**src/rtl/prog_counter_load_arbiter_pkg.sv**
```systemverilog
// Shared types and constants for the counter load-port arbiter.
package prog_counter_load_pkg;

    typedef enum logic [2:0] {
        ST_IDLE,
        ST_LOAD,
        ST_WAIT,
        ST_DRIVE,
        ST_DONE,
        ST_GAP
    } pcla_state_t;

    // Bit positions inside the counter's ui_in[2:0] control field
    localparam int CTRL_EN   = 0;
    localparam int CTRL_LOAD = 1;
    localparam int CTRL_OE   = 2;

    localparam int CAP_OFS_DEFAULT = 3;

endpackage

```
**src/rtl/prog_counter_load_arbiter_if.sv**
```systemverilog
// Requester-side bundle: level requests, packed load values, grant/done/busy.
interface prog_counter_load_arbiter_if #(parameter int NREQ = 2);
    logic [NREQ-1:0]       req_i;
    logic [NREQ-1:0][7:0]  data_i;
    logic [NREQ-1:0]       gnt_o;
    logic [NREQ-1:0]       done_o;
    logic                  busy_o;

    modport master (output req_i, data_i, input gnt_o, done_o, busy_o);
    modport slave  (input req_i, data_i, output gnt_o, done_o, busy_o);
endinterface

```
**src/rtl/prog_counter_load_arbiter_rr_arb.sv**
```systemverilog
// One-hot round-robin pick starting at ptr_q; pointer moves past the winner on adv.
module pcla_rr_arb
    import prog_counter_load_pkg::*;
#(
    parameter int NREQ = 2
) (
    input  logic            clk,
    input  logic            rst_n,
    input  logic [NREQ-1:0] req,
    input  logic            adv,
    output logic [NREQ-1:0] pick
);
    localparam int PW = (NREQ > 1) ? $clog2(NREQ) : 1;

    logic [PW-1:0] ptr_q, ptr_d;
    logic [PW-1:0] idx;
    logic [PW-1:0] win;
    logic          found;

    always_comb begin
        pick  = '0;
        win   = ptr_q;
        idx   = '0;
        found = 1'b0;
        for (int i = 0; i < NREQ; i++) begin
            idx = PW'((int'(ptr_q) + i) % NREQ);
            if (!found && req[idx]) begin
                found     = 1'b1;
                win       = idx;
                pick[idx] = 1'b1;
            end
        end
        ptr_d = (adv && found) ? PW'((int'(win) + 1) % NREQ) : ptr_q;
    end

    always_ff @(posedge clk or negedge rst_n) begin
        if (!rst_n) ptr_q <= '0;
        else        ptr_q <= ptr_d;
    end
endmodule

```
**src/rtl/prog_counter_load_arbiter.sv**
```systemverilog
// Shares the counter load port between NREQ requesters; drives uio only in the capture cycle.
// Optional readback compare enabled by PCLA_READBACK_EN (adds sticky err_o).
module prog_counter_load_arbiter
    import prog_counter_load_pkg::*;
#(
    parameter int NREQ    = 2,
    parameter int CAP_OFS = CAP_OFS_DEFAULT,
    parameter int GAP     = 1
) (
    input  logic        clk,
    input  logic        rst_n,
    input  logic        run_i,
    input  logic        drv_i,
    input  logic [7:0]  count_i,
    prog_counter_load_arbiter_if.slave req_if,
    output logic [2:0]  cnt_ctrl_o,
    output logic [7:0]  bus_out_o,
    output logic        bus_oe_o
`ifdef PCLA_READBACK_EN
    ,
    output logic        err_o
`endif
);
    localparam logic [7:0] WAIT_LAST = 8'(CAP_OFS - 2);
    localparam logic [7:0] GAP_LAST  = 8'(GAP - 1);

    pcla_state_t     state_q, state_d;
    logic [7:0]      cnt_q, cnt_d;
    logic [NREQ-1:0] win_q, win_d;
    logic [7:0]      bus_out_q, bus_out_d;
    logic            run_q, drv_q;
    logic [NREQ-1:0] pick;
    logic [7:0]      data_sel;
    logic            fire;

    // A new grant may issue from IDLE or from the last GAP cycle, keeping load spacing tight
    assign fire = (|req_if.req_i) &&
                  ((state_q == ST_IDLE) || (state_q == ST_GAP && cnt_q == GAP_LAST));

    pcla_rr_arb #(.NREQ(NREQ)) u_arb (
        .clk  (clk),
        .rst_n(rst_n),
        .req  (req_if.req_i),
        .adv  (fire),
        .pick (pick)
    );

    always_comb begin
        data_sel = '0;
        for (int i = 0; i < NREQ; i++)
            if (pick[i]) data_sel |= req_if.data_i[i];
    end

    always_ff @(posedge clk or negedge rst_n) begin
        if (!rst_n) begin
            state_q   <= ST_IDLE;
            cnt_q     <= '0;
            win_q     <= '0;
            bus_out_q <= '0;
            run_q     <= 1'b0;
            drv_q     <= 1'b0;
        end else begin
            state_q   <= state_d;
            cnt_q     <= cnt_d;
            win_q     <= win_d;
            bus_out_q <= bus_out_d;
            run_q     <= run_i;
            drv_q     <= drv_i;
        end
    end

    always_comb begin
        state_d   = state_q;
        cnt_d     = cnt_q;
        win_d     = win_q;
        bus_out_d = bus_out_q;
        if (fire) begin
            win_d     = pick;
            bus_out_d = data_sel;
        end
        case (state_q)
            ST_IDLE:  if (fire) state_d = ST_LOAD;
            ST_LOAD: begin
                cnt_d   = '0;
                state_d = (CAP_OFS > 1) ? ST_WAIT : ST_DRIVE;
            end
            ST_WAIT: begin
                if (cnt_q == WAIT_LAST) begin
                    cnt_d   = '0;
                    state_d = ST_DRIVE;
                end else begin
                    cnt_d = cnt_q + 8'd1;
                end
            end
            ST_DRIVE: state_d = ST_DONE;
            ST_DONE: begin
                cnt_d   = '0;
                state_d = (GAP > 0) ? ST_GAP : ST_IDLE;
            end
            ST_GAP: begin
                if (cnt_q == GAP_LAST) begin
                    cnt_d   = '0;
                    state_d = fire ? ST_LOAD : ST_IDLE;
                end else begin
                    cnt_d = cnt_q + 8'd1;
                end
            end
            default: state_d = ST_IDLE;
        endcase
    end

    always_comb begin
        cnt_ctrl_o           = '0;
        cnt_ctrl_o[CTRL_EN]  = run_q;
        cnt_ctrl_o[CTRL_OE]  = drv_q;
        bus_oe_o             = 1'b0;
        req_if.gnt_o         = '0;
        req_if.done_o        = '0;
        req_if.busy_o        = (state_q != ST_IDLE);
        case (state_q)
            ST_LOAD: begin
                cnt_ctrl_o[CTRL_LOAD] = 1'b1;
                req_if.gnt_o          = win_q;
            end
            ST_WAIT:  req_if.gnt_o = win_q;
            ST_DRIVE: begin
                req_if.gnt_o = win_q;
                bus_oe_o     = 1'b1;
            end
            ST_DONE:  req_if.done_o = win_q;
            default: ;
        endcase
    end

    assign bus_out_o = bus_out_q;

`ifdef PCLA_READBACK_EN
    logic err_q, err_d, en_drv_q, en_drv_d, mis;

    // Counter may already have counted once if enable was high while it captured
    always_comb begin
        mis = (state_q == ST_DONE) &&
              !((count_i == bus_out_q) || (en_drv_q && count_i == bus_out_q + 8'd1));
        err_d    = err_q | mis;
        en_drv_d = (state_q == ST_DRIVE) ? run_q : en_drv_q;
    end

    always_ff @(posedge clk or negedge rst_n) begin
        if (!rst_n) begin
            err_q    <= 1'b0;
            en_drv_q <= 1'b0;
        end else begin
            err_q    <= err_d;
            en_drv_q <= en_drv_d;
        end
    end

    assign err_o = err_q | mis;
`else
    logic unused_count;
    assign unused_count = ^count_i;
`endif
endmodule
```
**src/flat_wrapper.sv**
```systemverilog
// flat-port wrapper written by rule: the top's interface ports become plain ports
module prog_counter_load_arbiter_flat import prog_counter_load_pkg::*;
#(
    parameter int NREQ    = 2,
    parameter int CAP_OFS = CAP_OFS_DEFAULT,
    parameter int GAP     = 1
)
  (clk, rst_n, run_i, drv_i, count_i, cnt_ctrl_o, bus_out_o, bus_oe_o, req_if_req_i, req_if_data_i, req_if_gnt_o, req_if_done_o, req_if_busy_o);
  prog_counter_load_arbiter_if #(.NREQ(NREQ)) req_if_i ();
  input  logic clk;
  input  logic rst_n;
  input  logic run_i;
  input  logic drv_i;
  input  logic [7:0] count_i;
  output logic [2:0] cnt_ctrl_o;
  output logic [7:0] bus_out_o;
  output logic bus_oe_o;
  input wire logic [$bits(req_if_i.req_i)-1:0] req_if_req_i;
  input wire logic [$bits(req_if_i.data_i)-1:0] req_if_data_i;
  output wire logic [$bits(req_if_i.gnt_o)-1:0] req_if_gnt_o;
  output wire logic [$bits(req_if_i.done_o)-1:0] req_if_done_o;
  output wire logic [$bits(req_if_i.busy_o)-1:0] req_if_busy_o;
  assign req_if_i.req_i = req_if_req_i;
  assign req_if_i.data_i = req_if_data_i;
  assign req_if_gnt_o = req_if_i.gnt_o;
  assign req_if_done_o = req_if_i.done_o;
  assign req_if_busy_o = req_if_i.busy_o;
  prog_counter_load_arbiter #(.NREQ(NREQ), .CAP_OFS(CAP_OFS), .GAP(GAP)) u_core (.clk(clk), .rst_n(rst_n), .run_i(run_i), .drv_i(drv_i), .count_i(count_i), .req_if(req_if_i), .cnt_ctrl_o(cnt_ctrl_o), .bus_out_o(bus_out_o), .bus_oe_o(bus_oe_o));
endmodule
```
**config.mk**
```make
export PLATFORM = ihp-sg13g2
export DESIGN_NAME = prog_counter_load_arbiter_flat
export DESIGN_NICKNAME = d
export VERILOG_FILES = /design/src/rtl/prog_counter_load_arbiter_pkg.sv /design/src/rtl/prog_counter_load_arbiter_if.sv /design/src/rtl/prog_counter_load_arbiter_rr_arb.sv /design/src/rtl/prog_counter_load_arbiter.sv /design/src/flat_wrapper.sv
export SDC_FILE = /design/constraint.sdc
export NUM_CORES = 1
export LEC_CHECK = 0
export BUFFER_PORTS_ARGS = -buffer_cell sg13g2_buf_2
export CAP_MARGIN = 0
export CELL_PAD_IN_SITES_DETAIL_PLACEMENT = 1
export CELL_PAD_IN_SITES_GLOBAL_PLACEMENT = 2
export CORE_ASPECT_RATIO = 2
export CORE_MARGIN = 22
export CORE_UTILIZATION = 32
export DETAILED_ROUTE_END_ITERATION = 10
export GPL_TIMING_DRIVEN = 0
export MAX_ROUTING_LAYER = Metal4
export PLACE_DENSITY_LB_ADDON = 0.1
export REMOVE_ABC_BUFFERS = 1
export SKIP_CTS_REPAIR_TIMING = 1
export SLEW_MARGIN = 10
export SYNTH_ARGS = -nofsm -noshare
export SYNTH_HDL_FRONTEND = slang
export SYNTH_SLANG_ARGS = --single-unit
```
**constraint.sdc**
```tcl
create_clock -name clk -period 1.6 [get_ports clk]
set_clock_uncertainty 0.15 [all_clocks]
set_input_delay 0.32 -clock clk [delete_from_list [all_inputs] [get_ports clk]]
set_output_delay 0.32 -clock clk [all_outputs]
set_load 0.01 [all_outputs]
```
* Word-level counts from Yosys, hierarchy flattened *
Cells that the tools add are included.

storage, ports and cells
  input bits = 30
  bits in registers = 24
  word-level logic and storage cells = 68
  output and inout port bits = 17

cells by class
  order comparisons = 4
  bitwise operators = 2
  equality and inequality tests = 9
  muxes and demuxes = 27
  $add $sub $neg = 3
  reductions and logical operators = 16

operators with widths
  kind                                                      count
  two-way mux 8 bit                                         4
  one-hot mux 8 bit (3 select lines)                        1
  one-hot mux 3 bit (6 select lines)                        1
  two-way mux 1 bit                                         12
  two-way mux 3 bit                                         3
  adder 8 x 1 -> 8 bit, second input constant               1
  equality test 8 x 1 -> 1 bit, second input constant       1
  logical NOT 8 bit                                         1
  two-way mux 2 bit                                         4
  bitwise OR 8 bit                                          1
  equality test 3 x 2 -> 1 bit, second input constant       2
  equality test 3 bit, second input constant                2
  logical AND 1 bit                                         6
  nonzero test 3 bit                                        2
  < comparator 1 x 2 -> 1 bit, second input constant        2
  != test 2 x 1 -> 1 bit, second input constant             2
  OR reduction 2 bit                                        2
  equality test 3 x 1 -> 1 bit, second input constant       1
  logical NOT 3 bit                                         1
  AND reduction 3 bit                                       1
  OR reduction 3 bit                                        1
  adder 1 bit, second input constant                        2
  demux 1 bit (select 1 bit)                                2
  greater-or-equal comparator 1 bit, second input constant  2
  other kinds (4)                                           4

* Logic depth before layout (Yosys ltp) *
Gate-level depths: netlist (run 1).

  depth after elaboration = 10
  gate-level depth with buffers = 7
  mapped depth without buffers = 5

* Modules after synthesis *
From an unflattened synthesis (run 1), not the netlist that was laid out.

unflattened totals
  cells, all modules = 185
  area, all modules = 2,695.6 µm²

by module, submodules not included
  module                     cells an instance  times used  area an instance (µm²)
  prog_counter_load_arbiter  177                1           2,586.8
  pcla_rr_arb                8                  1           108.9

* Least setup slack after synthesis (run 1) *
No wires, ideal clock.

  kind = register to register
  from = register u_core.cnt_q[6]
  to = register u_core.win_q[1]
  clock period less this slack = 1,138 ps
  arrival time = 869 ps
  setup time = 119 ps
  buffers on the path = 1
  stages on the path, launching flop included = 7
  path slack = 462 ps
  path through = dfrbpq_1 > nor4_2 > and2_1 > a22oi_1 > buf_4 > mux2_1 > a21o_1

on the way
  longest elaborated chain between the ends = 4

ends and longest elaborated chain
  what                    line                             RTL
  start, declared         prog_counter_load_arbiter.sv:28  logic [7:0] cnt_q, cnt_d;
  start signal, assigned  prog_counter_load_arbiter.sv:64  cnt_q <= cnt_d;
  logical NOT 8 bit       prog_counter_load_arbiter.sv:38  ((state_q == ST_IDLE) || (state_q == ST_GAP && cnt_q == GAP_LAST));
  logical AND 1 bit       prog_counter_load_arbiter.sv:38
  logical OR 1 bit        prog_counter_load_arbiter.sv:38
  logical AND 1 bit       prog_counter_load_arbiter.sv:37  assign fire = (|req_if.req_i) &&
  end signal, assigned    prog_counter_load_arbiter.sv:65  win_q <= win_d;
  end, declared           prog_counter_load_arbiter.sv:29  logic [NREQ-1:0] win_q, win_d;

Every way passes these cells.
A chain may end at the register's enable or synchronous reset.

* Worst setup path in the final report (run 1) *
  from = register u_core.state_q[1]
  to = register u_core.win_q[1]

on the way
  longest elaborated chain between the ends = 4
  elaborated cells between the ends (all ways) = 5
  those cells by class = eq/ne (1); reduce/logical (4)

ends and longest elaborated chain
  what                    line                             RTL
  start, declared         prog_counter_load_arbiter.sv:27  pcla_state_t state_q, state_d;
  start signal, assigned  prog_counter_load_arbiter.sv:63  state_q <= state_d;
  equality test 3 bit     prog_counter_load_arbiter.sv:38
  logical AND 1 bit       prog_counter_load_arbiter.sv:38
  logical OR 1 bit *      prog_counter_load_arbiter.sv:38
  logical AND 1 bit *     prog_counter_load_arbiter.sv:37

Every way passes the cells marked *; elsewhere a longest branch is shown, timed or not.

==> results of run 1 <==
## placed cells by master, fill, tap and decap left out, types with 3 or more instances in the layout
master and instances:
nor2b_1 4, nand3_1 11, a21oi_1 10, nor2_1 16, buf_2 41, a22oi_1 13
nand2_1 20, o21ai_1 29, dfrbpq_1 23, buf_4 8, a21o_1 6, inv_1 12
nand2b_1 3, nor3_1 4, buf_1 16
## worst max-delay path, cell delays in order (launching register included)
cell	delay, ns
dfrbpq_1	0.26
buf_4	0.16
inv_1	0.10
buf_2	0.15
a22oi_1	0.13
buf_4	0.16
mux2_1	0.17
a21o_1	0.11
## state kept, by name, indices dropped and copies added, names as in the netlist
| signal | count |
|---|---|
| u_core.bus_out_o | 8 |
| u_core.cnt_q | 8 |
| u_core.drv_q | 1 |
| u_core.run_q | 1 |
| u_core.state_q | 3 |
| u_core.u_arb.ptr_q | 1 |
| u_core.win_q | 2 |
## area by class of cell
cell class                 count  area [sq um]
sequential                    24          1180
multi-input combinational    135          1270
inverter                      12          65.3
clock buffer                   5          72.6
fill                         612          4840
timing repair buffer          60           532
## final timing paths
path,from,endpoint,slack [ns],cells after the start
worst max-delay path,u_core.state_q[1],u_core.win_q[1],0.11,7
worst min-delay path,run_i,u_core.run_q,0.06,1
min in group asynchronous,rst_n,u_core.win_q[1],0.34,2
worst max register to register,u_core.state_q[1],u_core.win_q[1],0.11,7
worst min register to register,u_core.bus_out_o[4],u_core.bus_out_o[4],0.14,2
max in group asynchronous,rst_n,u_core.bus_out_o[4],0.46,4
## power by group
group	internal (mW)	switching, mW
clock network	0.116	0.138
registers	1.07	0.0764
logic	0.409	0.642
total	1.60	0.856
## through the flow
step                cells  hold slack (ns)  total power [mW]   util  worst slack (ns)
global placement      209            0.122              2.06  0.359            -0.479
CTS                   236           0.0527              2.45  0.388            -0.475
global route          236           0.0408              2.63  0.392          -0.00873
detailed placement    231            0.130              2.19  0.379            -0.450
floorplan             171            0.125              1.71      -            0.0629
finish                236           0.0594              2.45  0.392             0.110
## cell families after synthesis
kind of cell           after synthesis  share of synthesized area
XOR/XNOR                             1                    0.00551
AO/OA/AOI/OAI                       60                      0.228
buffers and inverters               25                     0.0703
AND/OR/NAND/NOR                     73                      0.243
multiplexers                         1                    0.00689
flip-flops                          24                      0.446
## layer usage
| layer | global-route usage | vias up | wire [um] |
|---|---|---|---|
| Metal1 | - | 775 | - |
| Metal2 | 0.166 | 713 | 4520 |
| Metal3 | 0.0660 | 33 | 2520 |
| Metal4 | 0.00161 | 0 | 165 |
| Metal5 | - | - | 0 |
==> results.yml, run 1 <==
power:
  p_per_area_nw_per_um2: 787
  power_leakage_nw: 292
  vdd_ir_drop_max_v: 0.00341
die:
  std_cell_rows: 33
  die_y_um: 172
  dieArea_sq_um: 18600
  io_pins: 47
  core_area_sq_um: 7960
  start_util: 0.331
  nWellTaps: 0
  die_x_um: 108
place:
  place.gp.congestion: 0.669
  placedInstanceArea_sq_um: 3020
  hpwlAfterDp_um: 5950
  io_buffer_count: 38
timing:
  maxSlewViolCount: 0
  tns_ns: 0
  drv_fanout: 0
  post-route-period-util: 0.931
  relSlewSlack: 0.860
  hold_viol_final: 0
  fin_crit_ns: 1.49
  worst_pin_slew_ns: 0.352
  finalSetupViolations: 0
  maxClockFrequency_ghz: 0.671
grt:
  grt-ovfl-total: 0
  antenna_found_initial: 0
  grt_max_degree: 9
  grt_pass1_wl_um: 10900
  grt_pass1_vias: 1526
  grt_usage: 0.0763
drt:
  initialDrtViolationCount: 60
  drc_errors: 0
  vias: 1521
  wl_per_cell_um: 30.5
  antenna_left: 0
  drt-total-wl_um: 7200
  via_per_inst: 6.44
  dr.pass1.iters: 4
yosys:
  synth_top_area_cell: "dfrbpq_1"
  synth.distinct_cells: 27
  synth_area_sq_um: 2630
  synth_ff_type: "dfrbpq_1"
  yosys-top-cells-count: "o21ai_1 (29), dfrbpq_1 (24), nand2_1 (20)"
  ys_warn_count: 1
  yosysMostFrequentCell: "o21ai_1"
  synthCells: 184
  synth_top_cell_area_share: 0.446
  syn_avg_cell_area_sq_um: 14.3
  ys_ff_latch: 24
  yosysSeqAreaShare: 0.446
  yosys-top-cells-area: "dfrbpq_1 (45%), o21ai_1 (10%), nand2_1 (5.5%)"
cts:
  clk_pin_slew_ns: 0.05
  cts_sinks: 24
  cts_buffers: 5
  cts_tree: "built"
  clockRootBuffer: "buf_4"
  cts_buffer_depth: 2
  h-tree-depth: 2
  insertion_delay_ns: 0.19
critical_path:
  crit_type: "flop to flop"
  critPathMaxFanout: 8
  arrival_ns: 1.42
  required_ns: 1.53
  crit_path_start_kind: "flop"
  cp-end-kind: "flop"
layout:
  fin_area_sq_um: 3120
  final_nets: 268
  area_delta_synth_final_pct: 18.5
  drive_gt1_frac: 0.216
  n_antenna_cell: 0
job:
  cap_violations: 0
outcome:
  outcome: "completed"
min_path:
  hold_class: "input pin to flop"
Power figures use the tool's default switching activity.
==> run 2, diff against run 1 <==
- CORE_MARGIN: 22 -> 17
==> results.yml, run 2 (synthesized netlist as in run 1, its figures left out) <==
outcome:
  outcome: "completed"
critical_path:
  rr_worst_depth: 8
  required_ns: 1.53
  worstReg2RegEnd: "u_core.win_q[1]"
  cp-end-kind: "flop"
  ff2ff_setup_slack_ns: 0.11
  r2r_start: "u_core.state_q[1]"
  arrival_ns: 1.43
  critPathMaxFanout: 8
  crit_path_start_kind: "flop"
  crit_type: "flop to flop"
die:
  die_y_um: 162
  dieArea_sq_um: 15900
  die_x_um: 98.2
  core_area_sq_um: 7960
  io_pins: 47
  nWellTaps: 0
  start_util: 0.331
  std_cell_rows: 33
grt:
  grt_usage: 0.0883
  grt-ovfl-total: 0
  grt_pass1_vias: 1556
  grt_max_degree: 9
  grt_pass1_wl_um: 10800
  antenna_found_initial: 0
layout:
  finalNonFillerCells: 237
  area_delta_synth_final_pct: 20.3
  drive_gt1_frac: 0.236
  layout_common_cells: "buf_2 (40), o21ai_1 (29), dfrbpq_1 (22)"
  final_nets: 269
  layout_commonest_cell: "buf_2"
  n_antenna_cell: 0
min_path:
  min-delay-start: "run_i"
  hold_end: "u_core.run_q"
  hold_class: "input pin to flop"
  min_delay_path_depth: 1
power:
  power_leakage_nw: 292
  power_frac_seq: 0.465
  clock_power_share: 0.102
  vdd_ir_drop_max_v: 0.00639
  combPwrFrac: 0.433
  p_sw_mw: 0.857
  swShare: 0.343
  p_per_area_nw_per_um2: 789
  p_int_mw: 1.64
timing:
  drv_fanout: 0
  relSlewSlack: 0.849
  worst_pin_slew_ns: 0.380
  finalSetupViolations: 0
  maxClockFrequency_ghz: 0.669
  tns_ns: 0
  rsz0062_at_grt: "false"
  whs_ns: 0.0609
  maxSlewViolCount: 0
  post-route-period-util: 0.934
  fin_crit_ns: 1.49
  hold_viol_final: 0
cts:
  insertion_delay_ns: 0.20
  cts_buffers: 5
  clk_pin_slew_ns: 0.05
  cts_tree: "built"
  clockRootBuffer: "buf_4"
  cts_sinks: 24
  cts_buffer_depth: 2
  h-tree-depth: 2
job:
  cap_violations: 0
drt:
  initialDrtViolationCount: 169
  vias: 1520
  drt-total-wl_um: 6960
  wl_per_cell_um: 29.4
  antenna_left: 0
  dr.pass1.iters: 4
  drc_errors: 0
  via_per_inst: 6.41
place:
  dp_cells: 231
  io_buffer_count: 38
  hpwlAfterDp_um: 5770
  place.gp.congestion: 0.553
[run 2: layer usage]
metal / wire [um] / global-route usage / vias up / part of all wire
Metal5: 0 / - / - / 0
Metal4: 301 / 0 / 0 / 0.043
Metal3: 2330 / 0.0726 / 33 / 0.33
Metal2: 4330 / 0.197 / 711 / 0.62
Metal1: - / - / 776 / -
[run 2: worst max-delay path by stage]
stage / startpoint / to / slack, ns / cells after the start
3_3_place_gp: u_core.state_q[2] / u_core.win_q[1] / -0.44 / 4
3_5_place_dp: u_core.state_q[1] / u_core.win_q[1] / -0.47 / 9
2_1_floorplan: u_core.state_q[2] / u_core.win_q[1] / 0.06 / 4
4_1_cts: u_core.state_q[1] / u_core.win_q[1] / -0.49 / 9
5_1_grt: u_core.state_q[2] / u_core.win_q[1] / 0.01 / 8
6_report: u_core.state_q[1] / u_core.win_q[1] / 0.11 / 8
[run 2: power groups by stage]
| stage | clock [mW] | combinational, mW | sequential [mW] |
|---|---|---|---|
| 6_report | 0.255 | 1.08 | 1.16 |
| 5_1_grt | 0.288 | 1.22 | 1.19 |
| 4_1_cts | 0.265 | 1.04 | 1.13 |
| 3_3_place_gp | 0 | 0.791 | 1.26 |
| 2_1_floorplan | 0 | 0.483 | 1.23 |
| 3_5_place_dp | 0 | 1.03 | 1.14 |
[run 2: cell type report]
cell class / instances / area, sq um
sequential: 24 / 1180
clock buffer: 5 / 72.6
inverter: 12 / 67.1
multi-input combinational: 135 / 1280
fill: 597 / 4790
timing repair buffer: 61 / 570
[run 2: worst max-delay path, cell delays in order (launching register included)]
cell	delay [ns]
dfrbpq_2	0.25
buf_8	0.11
buf_4	0.11
inv_2	0.06
buf_2	0.14
a22oi_1	0.15
buf_4	0.15
mux2_1	0.16
a21o_1	0.11
[run 2: stage by stage]
stage	util	power (mW)	area, sq um	setup slack, ns
2_1_floorplan	-	1.71	2510	0.0629
5_1_grt	0.398	2.70	3170	0.0109
3_3_place_gp	0.359	2.05	2860	-0.442
4_1_cts	0.388	2.43	3090	-0.491
6_report	0.398	2.50	3170	0.106
3_5_place_dp	0.379	2.17	3020	-0.468
==> run 3, diff against run 2 <==
- CORE_UTILIZATION: 32 -> 29
- clock period: 1.6 -> 1.3 ns (I/O delays scaled with it)
==> results.yml, run 3 (synthesized netlist as in run 1, its figures left out) <==
outcome:
  outcome: "finished with violations"
  violations: "negative setup slack"
die:
  dieArea_sq_um: 17100
  die_y_um: 169
  start_util: 0.298
  std_cell_rows: 35
  core_area_sq_um: 8830
  io_pins: 47
  die_x_um: 101
  nWellTaps: 0
critical_path:
  cp_top_family: "buffers and inverters"
  path_cells: "buf_8, buf_16, nor2_2, buf_8, a22oi_1, buf_8, mux2_1, a21o_1"
  startpoint: "u_core.state_q[2]"
  cp-end-kind: "flop"
  worstReg2RegEnd: "u_core.win_q[1]"
  crit_path_start_kind: "flop"
  r2r_start: "u_core.state_q[2]"
  rr_worst_depth: 8
  endpoint: "u_core.win_q[1]"
  crit_type: "flop to flop"
  critPathSlowestCell: "dfrbpq_2"
  cpMostUsedCell: "buf_8"
  crit_cells: 8
  arrival_ns: 1.29
  ff2ff_setup_slack_ns: -0.05
  worst-path-buf-inv: 4
  required_ns: 1.24
  critPathMaxStageDelay_ns: 0.24
  critPathMaxFanout: 8
drt:
  drc_errors: 0
  metal2_length_um: 5040
  drt-total-wl_um: 7870
  dr.pass1.iters: 4
  via_per_inst: 6.18
  wl_per_cell_um: 29.7
  wl_metal4_um: 181
  wl_metal3_um: 2660
  vias: 1639
  antenna_left: 0
  initialDrtViolationCount: 106
power:
  vdd_ir_drop_max_v: 0.00745
  p_per_area_nw_per_um2: 1000
  power_leakage_nw: 317
  power_mw: 3.64
timing:
  worst_pin_slew_ns: 0.368
  fin_crit_ns: 1.35
  maxClockFrequency_ghz: 0.740
  post-route-period-util: 1.04
  tns_ns: -0.156
  drv_fanout: 0
  rsz0062_at_grt: "true"
  maxSlewViolCount: 0
  finalSetupViolations: 5
  hold_viol_final: 0
  fin_ws_ns: -0.0508
  relSlewSlack: 0.853
cts:
  clk_pin_slew_ns: 0.05
  cts_buffer_depth: 2
  h-tree-depth: 2
  clockRootBuffer: "buf_4"
  cts_tree: "built"
  cts_buffers: 5
  insertion_delay_ns: 0.20
  cts_sinks: 24
layout:
  layout_common_cells: "buf_2 (43), buf_1 (31), o21ai_1 (29)"
  area_delta_synth_final_pct: 37.7
  final_nets: 297
  n_antenna_cell: 0
  fillers: 682
  layout_commonest_cell: "buf_2"
  final_core_util: 0.411
  seqCellArea_sq_um: 1180
  fin_area_sq_um: 3630
  drive_gt1_frac: 0.287
  multi_input_area_sq_um: 1330
place:
  place.gp.congestion: 0.618
  placedInstanceArea_sq_um: 3020
  io_buffer_count: 38
  hpwlAfterDp_um: 6000
  pre_cts_ws_ns: -0.859
grt:
  grt_pass1_wl_um: 11400
  grt_max_degree: 9
  antenna_found_initial: 0
  grt_pass1_vias: 1540
  grt_usage: 0.0876
  grt-ovfl-total: 0
min_path:
  hold_class: "input pin to flop"
job:
  cap_violations: 0
[run 3: area by class of cell]
class                      count  area share
multi-input combinational    135       0.366
sequential                    24       0.325
timing repair buffer          89       0.270
clock buffer                   5      0.0200
inverter                      12      0.0195
[run 3: worst min-delay path by stage]
stage | from | endpoint | depth (start not counted)
finish | req_if_data_i[0] | u_core.bus_out_o[0] | 3
CTS | run_i | u_core.run_q | 1
detailed placement | u_core.bus_out_o[2] | u_core.bus_out_o[2] | 2
global placement | u_core.bus_out_o[7] | u_core.bus_out_o[7] | 2
floorplan | u_core.win_q[0] | u_core.win_q[0] | 2
global route | req_if_data_i[5] | u_core.bus_out_o[5] | 3
[run 3: worst min-delay path, stage by stage]
cell	delay, ns
buf_2	0.06
a22oi_1	0.06
o21ai_1	0.06
[run 3: per-stage QoR]
stage	hold WS, ns	cells
global route	0.116	265
floorplan	0.125	171
global placement	0.122	209
detailed placement	0.130	231
CTS	-0.00678	236
finish	0.121	265
[run 3: power breakdown]
part,internal [mW],switching (mW)
clock,0.143,0.182
sequential,1.32,0.100
combinational,0.931,0.954
[run 3: per-layer routing]
metal / GRT usage / up-vias / part of all wire
Metal3: 0.0717 / 34 / 0.34
Metal2: 0.197 / 769 / 0.64
Metal4: 0 / 0 / 0.023
Metal1: - / 836 / -
Metal5: - / - / 0
